<file path="config.mk">
export PLATFORM = asap7
export DESIGN_NAME = pipe_stage_fifo
export DESIGN_NICKNAME = d
export VERILOG_FILES = /design/src/rtl/pipe_stage_fifo.sv
export SDC_FILE = /design/constraint.sdc
export NUM_CORES = 1
export LEC_CHECK = 0
export CAP_MARGIN = 20
export CORE_AREA = 0.8 0.8 7.7 7.9
export CORNER = TC
export CTS_CLUSTER_DIAMETER = 25
export DETAILED_ROUTE_END_ITERATION = 7
export DIE_AREA = 0 0 8.5 8.7
export DONT_BUFFER_PORTS = 1
export PLACE_DENSITY = 0.82
export SYNTH_ARGS = -nofsm -noshare
export SYNTH_HDL_FRONTEND = slang
export SYNTH_SLANG_ARGS = --single-unit
</file>
<file path="constraint.sdc">
# times in ps, capacitances in fF
create_clock -name clk -period 440 [get_ports clk]
set_clock_uncertainty 15 [all_clocks]
set_input_delay 44 -clock clk [delete_from_list [all_inputs] [get_ports clk]]
set_output_delay 44 -clock clk [all_outputs]
set_load 5 [all_outputs]
</file>
<file path="src/rtl/pipe_stage_fifo.sv">
// Handshake pipeline stage: transforms each captured word and buffers up to DEPTH results.
// Define PIPE_STAGE_FIFO_LEVEL_EN to expose the registered occupancy on the level port.
module pipe_stage_fifo #(
    parameter int WIDTH = 8,
    parameter int DEPTH = 4,
    parameter int OP    = 0,
    parameter int K     = 1
) (
    input  logic                    clk,
    input  logic                    reset,
    input  logic                    DIR,
    input  logic [WIDTH-1:0]        data_in,
    output logic                    ack_prev,
    output logic                    DOR,
    output logic [WIDTH-1:0]        data_out,
    input  logic                    ack_from_next
`ifdef PIPE_STAGE_FIFO_LEVEL_EN
    ,
    output logic [$clog2(DEPTH):0]  level
`endif
);

    localparam int PW = $clog2(DEPTH);
    localparam logic [WIDTH-1:0] K_W        = WIDTH'(K);
    localparam logic [PW:0]      FULL_COUNT = (PW+1)'(DEPTH);

    logic [WIDTH-1:0] mem [DEPTH];
    logic [PW-1:0]    rd_ptr;
    logic [PW-1:0]    wr_ptr;
    logic [PW:0]      count;
    logic             full;
    logic             empty;
    logic             push;
    logic             pop;
    logic [WIDTH-1:0] result;

    assign full  = (count == FULL_COUNT);
    assign empty = (count == '0);

    // ack_prev blocks a second capture while upstream is still dropping DIR.
    assign push = DIR && !full && !ack_prev;
    assign pop  = DOR && ack_from_next;

    assign data_out = mem[rd_ptr];

    always_comb begin
        result = data_in;
        if (OP == 0) begin
            result = data_in + K_W;
        end else if (OP == 1) begin
            result = data_in - K_W;
        end
    end

    // DOR follows the pre-update occupancy, giving one cycle between capture and
    // presentation, and returns to zero for the cycle after every pop.
    always_ff @(posedge clk) begin
        if (reset) begin
            rd_ptr   <= '0;
            wr_ptr   <= '0;
            count    <= '0;
            ack_prev <= 1'b0;
            DOR      <= 1'b0;
            for (int i = 0; i < DEPTH; i++) begin
                mem[i] <= '0;
            end
        end else begin
            if (push) begin
                mem[wr_ptr] <= result;
                wr_ptr      <= wr_ptr + 1'b1;
            end
            if (pop) begin
                rd_ptr <= rd_ptr + 1'b1;
            end
            count    <= count + {{PW{1'b0}}, push} - {{PW{1'b0}}, pop};
            ack_prev <= push;
            DOR      <= !empty && !pop;
        end
    end

`ifdef PIPE_STAGE_FIFO_LEVEL_EN
    assign level = count;
`endif

endmodule

</file>
<file path="asap7_excerpts/config.mk">
# Some lines of asap7/config.mk
# A value set with ?= is a default, which the design's own settings replace.
export DONT_USE_CELLS          = *x1p*_ASAP7* *xp*_ASAP7*
export DONT_USE_CELLS          += SDF* ICG*
export IO_PLACER_H             ?= M4
export IO_PLACER_V             ?= M5
export PLACE_DENSITY ?= 0.60
export MIN_ROUTING_LAYER       ?= M2
export MIN_CLK_ROUTING_LAYER   ?= M4
export MAX_ROUTING_LAYER       ?= M7
</file>
<file path="asap7_excerpts/tech.lef">
# Some lines of asap7/lef/asap7_tech_1x_201209.lef
LAYER M1
  TYPE ROUTING ;
  DIRECTION VERTICAL ;
  PITCH 0.036 ;
  WIDTH 0.018 ;
END M1
LAYER M2
  TYPE ROUTING ;
  DIRECTION HORIZONTAL ;
  WIDTH 0.018 ;
  PITCH 0.045 0.036 ;
END M2
LAYER M3
  TYPE ROUTING ;
  DIRECTION VERTICAL ;
  PITCH 0.036 ;
  WIDTH 0.018 ;
END M3
LAYER M4
  TYPE ROUTING ;
  DIRECTION HORIZONTAL ;
  PITCH 0.048 ;
  WIDTH 0.024 ;
END M4
LAYER M5
  TYPE ROUTING ;
  DIRECTION VERTICAL ;
  PITCH 0.048 ;
  WIDTH 0.024 ;
END M5
LAYER M6
  TYPE ROUTING ;
  DIRECTION HORIZONTAL ;
  PITCH 0.064 ;
  WIDTH 0.032 ;
END M6
LAYER M7
  TYPE ROUTING ;
  DIRECTION VERTICAL ;
  PITCH 0.064 ;
  WIDTH 0.032 ;
  TYPE ROUTING ;
  DIRECTION VERTICAL ;
END M7
# Some lines of asap7/lef/asap7sc7p5t_28_R_1x_220121a.lef
SITE asap7sc7p5t
  CLASS CORE ;
  SIZE 0.054 BY 0.270 ;
END asap7sc7p5t
</file>
<file path="asap7_excerpts/setRC.tcl">
# Some lines of asap7/setRC.tcl
# kohm/um and fF/um, for estimates until the routed wires are extracted.
set_layer_rc -layer M2 -resistance 4.62311E-02 -capacitance 1.84542E-01
set_layer_rc -layer M3 -resistance 3.63251E-02 -capacitance 1.53955E-01
set_layer_rc -layer M4 -resistance 2.03083E-02 -capacitance 1.89434E-01
set_layer_rc -layer M5 -resistance 1.93005E-02 -capacitance 1.71593E-01
set_layer_rc -layer M6 -resistance 1.18619E-02 -capacitance 1.76146E-01
set_layer_rc -layer M7 -resistance 1.25311E-02 -capacitance 1.47030E-01
set_wire_rc -signal -resistance 3.23151E-02 -capacitance 1.73323E-01
set_wire_rc -clock -resistance 5.13971E-02 -capacitance 1.44549E-01
</file>
<file path="asap7_excerpts/cells.lib">
/* An excerpt, not the whole library; the values are those that the flow read. Cells: for some kinds
   of gate, the type with the most total area after synthesis of the first run. It also covers part
   of the worst setup path after layout of the first run. Delay tables are given for some arcs of
   that path. Where several tables fit an arc's edges, the slowest sets its delay; tables that set
   no delay on this path are left out. Further tables are examples, with their first few index
   points only. All files have the units and conditions of the first. Everything else is left out.
   */
/* asap7/lib/NLDM/asap7sc7p5t_AO_RVT_TT_nldm_211120.lib.gz */
library (asap7sc7p5t_AO_RVT_TT_nldm_211120) {
  delay_model : table_lookup;
  capacitive_load_unit (1,ff);
  leakage_power_unit : "1pW";
  time_unit : "1ps";
  voltage_unit : "1V";
  input_threshold_pct_fall : 50;
  input_threshold_pct_rise : 50;
  nom_temperature : 25;
  nom_voltage : 0.7;
  output_threshold_pct_fall : 50;
  output_threshold_pct_rise : 50;
  slew_lower_threshold_pct_fall : 10;
  slew_lower_threshold_pct_rise : 10;
  slew_upper_threshold_pct_fall : 90;
  slew_upper_threshold_pct_rise : 90;
  operating_conditions (PVT_0P7V_25C) {
    process : 1;
    temperature : 25;
    voltage : 0.7;
  }
  lu_table_template (delay_template_7x7_x1) {
    variable_1 : input_net_transition;
    variable_2 : total_output_net_capacitance;
  }
  cell (AO21x1_ASAP7_75t_R) {
    area : 0.08748;
    pin (Y) {
      direction : output;
      function : "(A1 * A2) + (B)";
      timing () {
        related_pin : "B";
        timing_sense : positive_unate;
        timing_type : combinational;
        when : "(!A1 * A2)";
        cell_fall (delay_template_7x7_x1) {
          index_1 ("5, 10, 20, 40, 80, 160, 320");
          index_2 ("0.72, 1.44, 2.88, 5.76, 11.52, 23.04, 46.08");
          values ( \
            "20.81, 23.8612, 29.1279, 38.7999, 57.5879, 94.9455, 169.559", \
            "22.0584, 25.1099, 30.3734, 40.0511, 58.8442, 96.2096, 170.819", \
            "24.6174, 27.6486, 32.9208, 42.6057, 61.4042, 98.7667, 173.379", \
            "28.9417, 32.0751, 37.433, 47.1668, 65.987, 103.329, 177.942", \
            "35.149, 38.4277, 43.9538, 53.8348, 72.8262, 110.203, 184.794", \
            "44.1108, 47.6239, 53.3742, 63.4855, 82.4563, 120.003, 194.66", \
            "57.3373, 61.3034, 67.5283, 77.9373, 96.9572, 134.506, 209.271" \
          );
        }
      }
    }
    pin (A1) {
      direction : input;
      capacitance : 0.556025;
      rise_capacitance : 0.556025;
      fall_capacitance : 0.547479;
    }
    pin (A2) {
      direction : input;
      capacitance : 0.57002;
      rise_capacitance : 0.57002;
      fall_capacitance : 0.56961;
    }
    pin (B) {
      direction : input;
      capacitance : 0.570737;
      rise_capacitance : 0.56451;
      fall_capacitance : 0.570737;
    }
  }
}
/* asap7/lib/NLDM/asap7sc7p5t_OA_RVT_TT_nldm_211120.lib.gz */
library (asap7sc7p5t_OA_RVT_TT_nldm_211120) {
  power_lut_template (power_template_7x7_x1) {
    variable_1 : input_transition_time;
    variable_2 : total_output_net_capacitance;
  }
  cell (OAI22x1_ASAP7_75t_R) {
    area : 0.1458;
    leakage_power () {
      value : 175.944;
    }
    pin (Y) {
      direction : output;
      function : "(!A1 * !A2) + (!B1 * !B2)";
      internal_power () {
        related_pin : "B2";
        when : "(!A1 * A2 * !B1)";
        rise_power (power_template_7x7_x1) {
          index_1 ("5, 10");
          index_2 ("0.72, 1.44");
          values ( \
            "0.38288, 0.383716", \
            "0.376819, 0.376965" \
          );
        }
      }
    }
    pin (A1) {
      direction : input;
      capacitance : 1.07027;
      rise_capacitance : 1.05422;
      fall_capacitance : 1.07027;
    }
    pin (A2) {
      direction : input;
      capacitance : 1.2082;
      rise_capacitance : 1.2082;
      fall_capacitance : 1.20629;
    }
    pin (B1) {
      direction : input;
      capacitance : 0.978748;
      rise_capacitance : 0.977069;
      fall_capacitance : 0.978748;
    }
    pin (B2) {
      direction : input;
      capacitance : 1.12179;
      rise_capacitance : 1.12179;
      fall_capacitance : 1.1063;
    }
  }
}
/* asap7/lib/NLDM/asap7sc7p5t_SEQ_RVT_TT_nldm_220123.lib */
library (asap7sc7p5t_SEQ_RVT_TT_nldm_220123) {
  lu_table_template (delay_template_7x7) {
    variable_1 : input_net_transition;
    variable_2 : total_output_net_capacitance;
  }
  power_lut_template (passive_power_template_7x1) {
    variable_1 : input_transition_time;
  }
  cell (DFFHQNx1_ASAP7_75t_R) {
    area : 0.2916;
    leakage_power () {
      value : 229.737;
    }
    pin (QN) {
      direction : output;
      function : "IQN";
      timing () {
        related_pin : "CLK";
        timing_sense : non_unate;
        timing_type : rising_edge;
        cell_rise (delay_template_7x7) {
          index_1 ("5, 10, 20, 40, 80, 160, 320");
          index_2 ("0.72, 1.44, 2.88, 5.76, 11.52, 23.04, 46.08");
          values ( \
            "46.8856, 51.7585, 59.6949, 73.0025, 96.6372, 142.289, 233.065", \
            "48.6113, 53.4897, 61.4278, 74.7336, 98.3684, 144.016, 234.801", \
            "51.8696, 56.7494, 64.6866, 77.9935, 101.628, 147.28, 238.056", \
            "57.2704, 62.1524, 70.0953, 83.3979, 107.046, 152.682, 243.462", \
            "64.7174, 69.5804, 77.5282, 90.8352, 114.478, 160.117, 250.894", \
            "74.8327, 79.7006, 87.6505, 100.964, 124.6, 170.263, 261.046", \
            "88.0252, 92.9301, 100.866, 114.184, 137.832, 183.475, 274.383" \
          );
        }
      }
    }
    pin (CLK) {
      direction : input;
      capacitance : 0.474736;
      rise_capacitance : 0.474467;
      fall_capacitance : 0.474736;
      internal_power () {
        when : "(!D * !QN)";
        fall_power (passive_power_template_7x1) {
          index_1 ("5, 10, 20");
          values ( \
            "0.573837, 0.570405, 0.564506" \
          );
        }
      }
    }
    pin (D) {
      direction : input;
      capacitance : 0.558822;
      rise_capacitance : 0.558822;
      fall_capacitance : 0.555706;
    }
    ff (IQN,IQNN) {
      clocked_on : "CLK";
      next_state : "!D";
    }
  }
}
/* asap7/lib/NLDM/asap7sc7p5t_SIMPLE_RVT_TT_nldm_211120.lib.gz */
library (asap7sc7p5t_SIMPLE_RVT_TT_nldm_211120) {
  cell (OR3x1_ASAP7_75t_R) {
    area : 0.08748;
    leakage_power () {
      value : 98.7865;
    }
    pin (Y) {
      direction : output;
      function : "(A) + (B) + (C)";
    }
    pin (A) {
      direction : input;
      capacitance : 0.591509;
      rise_capacitance : 0.591509;
      fall_capacitance : 0.589412;
    }
    pin (B) {
      direction : input;
      capacitance : 0.553062;
      rise_capacitance : 0.541743;
      fall_capacitance : 0.553062;
    }
    pin (C) {
      direction : input;
      capacitance : 0.553348;
      rise_capacitance : 0.540973;
      fall_capacitance : 0.553348;
    }
  }
  cell (XNOR2x2_ASAP7_75t_R) {
    area : 0.16038;
    leakage_power () {
      value : 236.537;
    }
    pin (Y) {
      direction : output;
      function : "(A * B) + (!A * !B)";
    }
    pin (A) {
      direction : input;
      capacitance : 0.972655;
      rise_capacitance : 0.968393;
      fall_capacitance : 0.972655;
    }
    pin (B) {
      direction : input;
      capacitance : 0.940348;
      rise_capacitance : 0.940348;
      fall_capacitance : 0.83577;
    }
  }
}
</file>
Cells and area after synthesis of the first run, for the excerpt's cell types
{"cell_type": "DFFHQNx1", "n": 43, "total_area_um2": 12.539}
{"cell_type": "OAI22x1", "n": 16, "total_area_um2": 2.333}
{"cell_type": "OR3x1", "n": 21, "total_area_um2": 1.837}
{"cell_type": "XNOR2x2", "n": 9, "total_area_um2": 1.443}
{"cell_type": "AO21x1", "n": 16, "total_area_um2": 1.400}
{"cell_type": "other types (17)", "n": 114, "total_area_um2": 10.162}
{"cell_type": "all cells", "n": 219, "total_area_um2": 29.714}

Slew, load and delay along the final worst setup path of the first run
With extracted wires. A load is pins plus wire; the timer also models wire resistance, so a delay can differ from the table's value at that load.
{"block": "layout_path_start", "path_type": "flip-flop to output port", "launch_clk_at_ps": 57.4}
{"cell_type": "DFFHQNx1", "arc": "CLK to QN", "edges": "rise to rise", "wire_delay_in_ps": 0.0, "input_slew_ps": 44.8, "load_fF": 7.44, "cell_delay_ps": 90.6}
{"cell_type": "INVx1", "arc": "A to Y", "edges": "rise to fall", "wire_delay_in_ps": 1.2, "input_slew_ps": 77.6, "load_fF": 5.14, "cell_delay_ps": 43.0}
{"cell_type": "OA211x2", "arc": "C to Y", "edges": "fall to fall", "wire_delay_in_ps": 1.1, "input_slew_ps": 53.8, "load_fF": 0.94, "cell_delay_ps": 53.3}
{"cell_type": "AO21x1", "arc": "B to Y", "edges": "fall to fall", "wire_delay_in_ps": 0.1, "input_slew_ps": 14.1, "load_fF": 5.23, "cell_delay_ps": 38.8}
{"block": "layout_path_end", "t_arrival_ps": 286.4, "required_ps": 381.0, "path_slack_ps": 94.6}

==> results.txt, run 1 <==
Counting distinct cell types in the post-synthesis netlist gives 22. The congestion estimate from routability-driven global placement came to 0.532. Synthesis produced a netlist with a net count of 232. The via count is 1963. The overall die width was 8.50 um; the count of max-cap constraint violations was 0.

The run gives 364 um as the detailed placement HPWL. The routed design could run at a clock period as short as 345 ps. The critical path launch point type was a flip-flop. The longest clock path from root to sink contains 2 buffers. Entering global routing, the biggest net connects 33 pins.

Counting tap cells, the placed design contains a total of 259 instances. The initial core utilization came out at 0.617. Dividing the synthesized area by the synthesized cell count gives 0.136 sq um. Of all nets on the critical path, the largest fanout is 9. The floorplan has 26 rows. For the wire length of the first global-routing pass, the log shows 858 um. In this run, CTS created clock tree buffers numbering 5. After global routing the overflow that remains totals 0. The overall global routing resource usage is 0.0949, and the number of max-slew violations in the final report is 0. Pin placement for this block handled 22 I/O pins.

The die outline height works out to 8.70 um. DRC violation total after the first TritonRoute iteration: 30. Length of routed M3 wiring: 270 um. The synthesis-stage register bit count works out to 43.

The flow ran to the end, and the final reports show no timing, DRC or antenna violations. The post-route core utilization is 0.677. For the worst ir drop on vdd, the log shows 1.89 mV. The Yosys warning count was 1.

The clock net sink count is 43. Dividing the detail-routed wire length by the instance count gives 1.87 um. The tools report the part of the power in registers as 0.443.

Setup violations remaining at the end of the flow were counted as 0. The cell area that synthesis handed to floorplanning was 29.7 sq um. Share of the clock period used by the worst path: 0.785. The type of destination of the critical path is a primary output. The number of nets at the end of the flow was 241. In this run the power density over the cells is 10500 nW/um^2. The logs give 28.6 nW for the leakage power figure and 219 for the synthesized instance count.

The fraction of final layout cells sized beyond drive strength 1 was 0.249; the DRC violations left was 0. The die outline area is 74.0 sq um, and the critical path arrival is 286 ps. For this run, the number of standard cells in the final layout without fillers is 281. The worst setup path is of the flip-flop to primary output kind. The number of hold-slack violations in the final timing report came out at 0. Setup repair after global routing left no endpoint under its margin.

The path class of the tightest hold or removal check is input port to flip-flop. Aggregate routed wire length: 526 um. The detailed router put a total of 182 um of wire on M2.

The clock-pin slew of the registers on the worst-case setup and hold paths works out to 45 ps. Required arrival time at the worst endpoint: 381 ps. The logs give 239 uW for the internal power and 2 for the number of iterations in the first detailed-routing pass. For the worst-skew pair, the clock arrives at the later sink with an insertion delay of 57 ps. The detail-routed via count per cell works out to 6.99. The worst slew slack as a fraction of its limit was 0.629. The H-tree was split into 2 levels. The switching power of the nets is 104 uW.

TritonCTS built the clock tree. The tools report the M4 wire length as 55 um. The final sum of negative setup slack came out at 0 ps. The number of global-route vias before repair is 1876, and the switching portion of total power is 0.303. The transition at the pin with the smallest max-transition slack is 119 ps. Post-CTS timing repair inserted 0 buffers for setup. The area of the placeable core was 48.1 sq um. The tools report the share of power burned in combinational logic as 0.262. The number of buffers inserted by port buffering is 0, and the top achievable clock speed is 2.90 GHz. The number of antenna diodes in the final layout is 0. The antenna violation net count after detailed routing was 0; the synthesis-to-finish area growth was 9.67%.

The logs give 0.422 for the fraction of the yosys area taken by sequential cells and 0.295 for the clock network fraction of total power. The tools report the CTS root buffer as BUFx2.
==> critical path, cell delays in order (launching register included) <==
cell	delay, ps
DFFHQNx1	91
INVx1	43
OA211x2	53
AO21x1	39
==> per-stage QoR <==
step	worst slack, ps	hold WS (ps)	total power [mW]	area, sq um
6_report	94.6	3.67	0.343	32.6
5_1_grt	86.2	0.756	0.351	32.6
4_1_cts	98.5	2.51	0.343	32.6
3_5_place_dp	113	26.0	0.244	30.2
3_3_place_gp	117	25.8	0.242	30.2
2_1_floorplan	124	35.6	0.239	29.7
==> synthesized netlist by cell type <==
cell type,count,area share
OR2x2,2,0.0059
OA211x2,9,0.035
OAI22x1,16,0.079
AO21x1,16,0.047
FAx1,1,0.0069
XNOR2x2,9,0.049
OR3x1,21,0.062
BUFx2,10,0.025
NAND2x2,1,0.0049
XOR2x2,3,0.016
AND3x1,9,0.026
INVx1,25,0.037
AND4x1,1,0.0034
AND2x4,1,0.0049
BUFx3,1,0.0029
AND2x2,9,0.026
NAND2x1,11,0.032
OR4x1,2,0.0069
DFFHQNx1,43,0.42
NOR2x1,8,0.024
OAI21x1,19,0.075
BUFx6f,2,0.0098
==> final timing paths <==
kind	cells after the start	to	slack (ps)	start
worst max-delay path	3	data_out[7]	95	flip-flop
worst min-delay path	2	ack_prev	4	DIR
worst max register to register	8	count[2]	109	DOR
worst min register to register	1	mem[3][3]	37	mem[3][3]
==> power by group through the flow <==
stage | clock network (mW) | logic (mW) | registers, mW
floorplan | 0 | 0.0845 | 0.155
global placement | 0 | 0.0851 | 0.157
detailed placement | 0 | 0.0864 | 0.158
CTS | 0.101 | 0.0900 | 0.152
global route | 0.105 | 0.0939 | 0.153
finish | 0.101 | 0.0898 | 0.152
==> sequential cells by signal, summed over array words and instances, names as in the netlist, named ones only <==
| name | cells |
|---|---|
| DOR | 1 |
| ack_prev | 1 |
| count | 3 |
| mem | 32 |
| rd_ptr | 2 |
| wr_ptr | 2 |
==> cells by family after synthesis <==
kind of cell               count (synthesis)  synth area share
and+or+nand+nor                           65             0.197
AOI/OAI and AO/OA                         60             0.236
DFF                                       43             0.422
buffers and inverters                     38            0.0741
xor gates and xnor gates                  12            0.0648
adders and majority gates                  1           0.00687
==> layout make-up <==
| class | instances | area [sq um] |
|---|---|---|
| Fill cell | 233 | 15.6 |
| Tap cell | 52 | 1.52 |
| Timing Repair Buffer | 15 | 1.11 |
| Clock buffer | 7 | 1.24 |
| Sequential cell | 43 | 12.5 |
| Clock inverter | 1 | 0.117 |
| Inverter | 25 | 1.09 |
| Multi-Input combinational cell | 138 | 15.0 |
==> routing by layer <==
| metal | track usage | vias up | part of all wire |
|---|---|---|---|
| M1 | - | 755 | - |
| M4 | 0.0292 | 19 | 0.10 |
| M2 | 0.206 | 1057 | 0.35 |
| M6 | 0 | 0 | 0 |
| M5 | 0.0283 | 0 | 0.032 |
| M3 | 0.197 | 132 | 0.51 |
| M7 | 0 | - | 0 |
==> cells in the final DEF (no fill, tap or decap), types with 3 or more instances in the layout <==
cell	count
DFFHQNx1	43
INVx1	25
OR3x1	21
OAI21x1	19
BUFx2	19
AO21x1	16
OAI22x1	16
NAND2x1	11
OA211x2	9
AND2x2	9
AND3x1	9
XNOR2x2	9
NOR2x1	8
XOR2x2	3
==> what timing repair did <==
item | CTS | global route
endpoints found under the hold margin | 37 | 0
hold buffers | 14 | 0
gates resized for setup | 0 | 0
Power figures use the tool's default switching activity.
==> run 2, diff against run 1 <==
- ABC_AREA: default -> 1
- CORE_AREA: 0.8 0.8 7.7 7.9 -> 0.8 0.8 8.3 8.5
- DIE_AREA: 0 0 8.5 8.7 -> 0 0 9.1 9.3
- PLACE_DENSITY: 0.82 -> 0.75
- clock period: 440 -> 300 ps (I/O delays scaled with it)
==> run 2 against run 1 <==
  * Global-route usage is 1.9 points lower
  * Highest routed layer unchanged
  * Sequential share of layout area is 1.5 points lower
  * Combinational power is 54% higher
  * Clock-buffer cell count is 1 lower
  * Critical path type is now flip-flop to flip-flop
  * Synthesized cell count is 5.5% higher
  * Core utilization is 7.5 points lower
  * Sequential power is 37% higher
  * Worst hold slack worse by 3.2 ps
  * Register-to-register slack worse by 98 ps
  * Critical path depth is 4 higher
  * Sequential cell count stayed put
==> results.txt, run 2 <==
The worst min-delay path endpoint was mem[3][4]. The cell with the largest stage delay on the worst path is DFFHQNx1. The run gives 1808 as the number of global-route vias before repair.

Number of hold-slack violations in the final timing report: 0. The tools report the hold path startpoint as data_in[4]. After synthesis, the most frequently instantiated cells are DFFHQNx1, AO21x1, INVx1, NAND2x1.

The top cell type's share of synthesized area works out to 0.415. The largest registers in the layout are mem (32), count (3). The fraction of the yosys area taken by sequential cells was 0.415. The class of the tightest hold or removal check was input port to flip-flop. The number of different library cells used by synthesis comes to 26.

The number of buffers inserted by port buffering was 0; the via count was 1885. The run gives 15.6 sq um as the footprint of the multi-input gates. Most common cell in the synthesized netlist: DFFHQNx1. From synthesis to final layout, the design area changed by 12.3%.

The commonest non-fill, non-tap cell in the layout is DFFHQNx1. The cell taking the most area after synthesis was DFFHQNx1. The tree built by TritonCTS fans out to 43 sinks. Number of max-slew violations in the final report: 0. The register containing the most flip-flops in the final layout was mem. STA classifies the critical path startpoint as a flip-flop. For the row count, the log shows 28.

The filler cells instantiated in the layout total 291. The wire-length estimate of the detail-placed layout is 369 um. The logs give 49 for the DRC violation total after the first TritonRoute iteration and 0.419 ps for the final-layout worst hold slack. Dividing the detail-routed wire length by the instance count gives 1.54 um. Synthesis produced a netlist whose cell count is 231.

The total congestion overflow after global routing was 0; the mean instance size in the synthesized netlist was 0.131 sq um. Once detail routing completed, the nets flagged for antenna violations numbered 0. Overall global routing resource usage: 0.0755.

The fraction of registers with async set or reset after synthesis is 0. The cell area that synthesis handed to floorplanning was 30.2 sq um. The initial core utilization came out at 0.536.

Of all nets on the critical path, the largest fanout is 7. Once the clock tree was built, the setup fixing pass inserted 0 buffers. The top achievable clock speed is 3.46 GHz.

Delay of the slowest cell on the worst path: 67 ps. The leakage power figure is 28.0 nW, and the overall die width is 9.10 um. The tools report the total CTS buffers as 5.

The post-detailed-placement cell area is 32.1 sq um. The CTS root buffer was BUFx2. Dividing total power by cell area gives a power density of 12400 nW/um^2. The transition at the pin with the smallest max-transition slack was 72.2 ps. The worst register-to-register path has a depth of 7. The run gives 330 ps as the required arrival time at the worst endpoint. The first global-routing pass estimated 812 um of wire.

VDD sags by at most 2.45 mV. For the largest net degree at the start of global routing, the log shows 17. The count of max-cap constraint violations is 0. In the layout the commonest cells are DFFHQNx1, AO21x1, INVx1. The post-layout minimum cycle time is 289 ps.

The final layout contains 271 nets. The synthesized design contains 43 register bits. 0 antenna diodes ended up in the layout. For the number of nets produced by synthesis, the log shows 244.

The aggregate routed wire length was 485 um. The run gives 0.774 as the worst slew slack as a fraction of its limit. The DRC violations left is 0, and the cell depth of the worst hold path is 4.

Setup repair after global routing left no endpoint under its margin. In this run the vertical extent of the chip is 9.30 um. The worst setup path is of the flip-flop to flip-flop kind.

The tools report the number of top-level design ports as 22. In this run the critical register-to-register path is launched from count[1]. The clock-pin slew of the registers on the worst-case setup and hold paths is 39 ps.

The type of destination of the critical path is a flip-flop. STA puts the critical path data arrival time at 319 ps. The number of setup violations in the final report was 0. Walking the worst path, the cells encountered are NAND2x1 > OAI21x1 > XOR2x2 > NOR2x1 > INVx1 > FAx1 > AND2x2. The flow ran to the end, and the final reports show no timing, DRC or antenna violations. The Yosys warning count is 1, and the area of the placeable core is 56.3 sq um. TritonCTS built the clock tree.

The share of the clock period used by the worst path was 0.963; the flip-flop count of the largest register, all copies and words added was 32. For the die outline area, the log shows 84.6 sq um. In the synthesized netlist the dominant register cell turns out to be DFFHQNx1. The clock tree synthesis step divided the H-tree into 2 levels. The fraction of final layout cells sized beyond drive strength 1 is 0.260. The capturing point of the worst reg2reg path is count[1]. The summed area of non-filler cells in the final layout was 33.9 sq um. The worst-skew pair later-pin latency is 54 ps.

At the end of routability-driven placement, the weighted congestion stood at 0.544. Using the TritonRoute via totals, the vias-per-cell ratio works out to 6.00. The first detailed-routing pass took 3 iterations.

By area the synthesized netlist is led by DFFHQNx1, AO21x1, OAI22x1, NAND2x1, INVx1. The longest clock path from root to sink contains 2 buffers. For the slack of the worst reg-to-reg path, the log shows 11 ps. Setup total negative slack on the finished layout was measured at 0 ps. The area used by sequential logic in the layout was 12.5 sq um.
[run 2: cell count changes in the layout (fill, tap and decap cells not counted), sizes merged, moves of 8 or more]
cell	delta
AO21	+20
OR3	-14
BUF	+10
INV	+10
NAND2	+9
XNOR2	-9
AND3	-8
AOI21	+8
NOR2	+8
OA211	-8
OAI21	-8
[run 2: metrics by stage]
stage	setup slack, ps	total power, mW	cells	util
detailed placement	8.38	0.349	289	0.570
global route	2.30	0.434	314	0.602
CTS	9.80	0.422	311	0.598
global placement	17.4	0.348	289	0.570
finish	11.1	0.420	314	0.602
floorplan	18.1	0.337	231	-
[run 2: per-layer routing]
metal / GRT usage / wire length, um / up-vias
M4: 0.0201 / 33 / 16
M7: 0 / 0 / -
M6: 0 / 0 / 0
M1: - / - / 808
M2: 0.186 / 215 / 985
M3: 0.141 / 224 / 76
M5: 0.0225 / 12 / 0
[run 2: cell families (layout without fill, tap and decap cells)]
kind of cell	Yosys count	in the layout	share of synthesized area
fa+ha+maj	1	1	0.00675
flops	43	43	0.415
buf+inv	41	68	0.0704
xor+xnor	5	5	0.0265
compound gates	77	77	0.275
simple gates	64	64	0.206
[run 2: repair_timing]
item / 4_1_cts / 5_1_grt
resized for setup: 1 / 0
setup endpoints to repair: 8 / 0
hold endpoints to repair: 34 / 3
hold buffers: 15 / 3
[run 2: area by class of cell]
type | count | share of cell area
clock buffer | 6 | 0.0129
clock inverter | 1 | 0.00215
inverter | 35 | 0.0494
multi-input combinational | 147 | 0.459
sequential | 43 | 0.370
tap | 56 | 0.0481
timing repair buffer | 26 | 0.0593
[run 2: where the power goes]
part	leakage (nW)	internal, mW	switching (mW)
Combinational	17.9	0.0573	0.0812
Sequential	9.56	0.195	0.0131
Clock	0.486	0.0218	0.0521
Total	28.0	0.274	0.146
[run 2: worst max path at each step]
stage / startpoint / end / slack, ps / cells after the start
after floorplan: count[0] / mem[1][2] / 18 / 7
after global placement: count[1] / count[2] / 17 / 8
after detailed placement: count[1] / count[1] / 8 / 7
after CTS: count[1] / count[1] / 10 / 7
after global routing: count[1] / count[1] / 2 / 7
final: count[1] / count[1] / 11 / 7
[run 2: worst max-delay path: cells and delay by family, from the launching register on]
kind	cells	cell delay, ps
buffers and inverters	1	17
adders and majority gates	1	41
and+or+nand+nor	3	64
xor gates and xnor gates	1	45
DFF	1	67
AOI/OAI and AO/OA	1	32
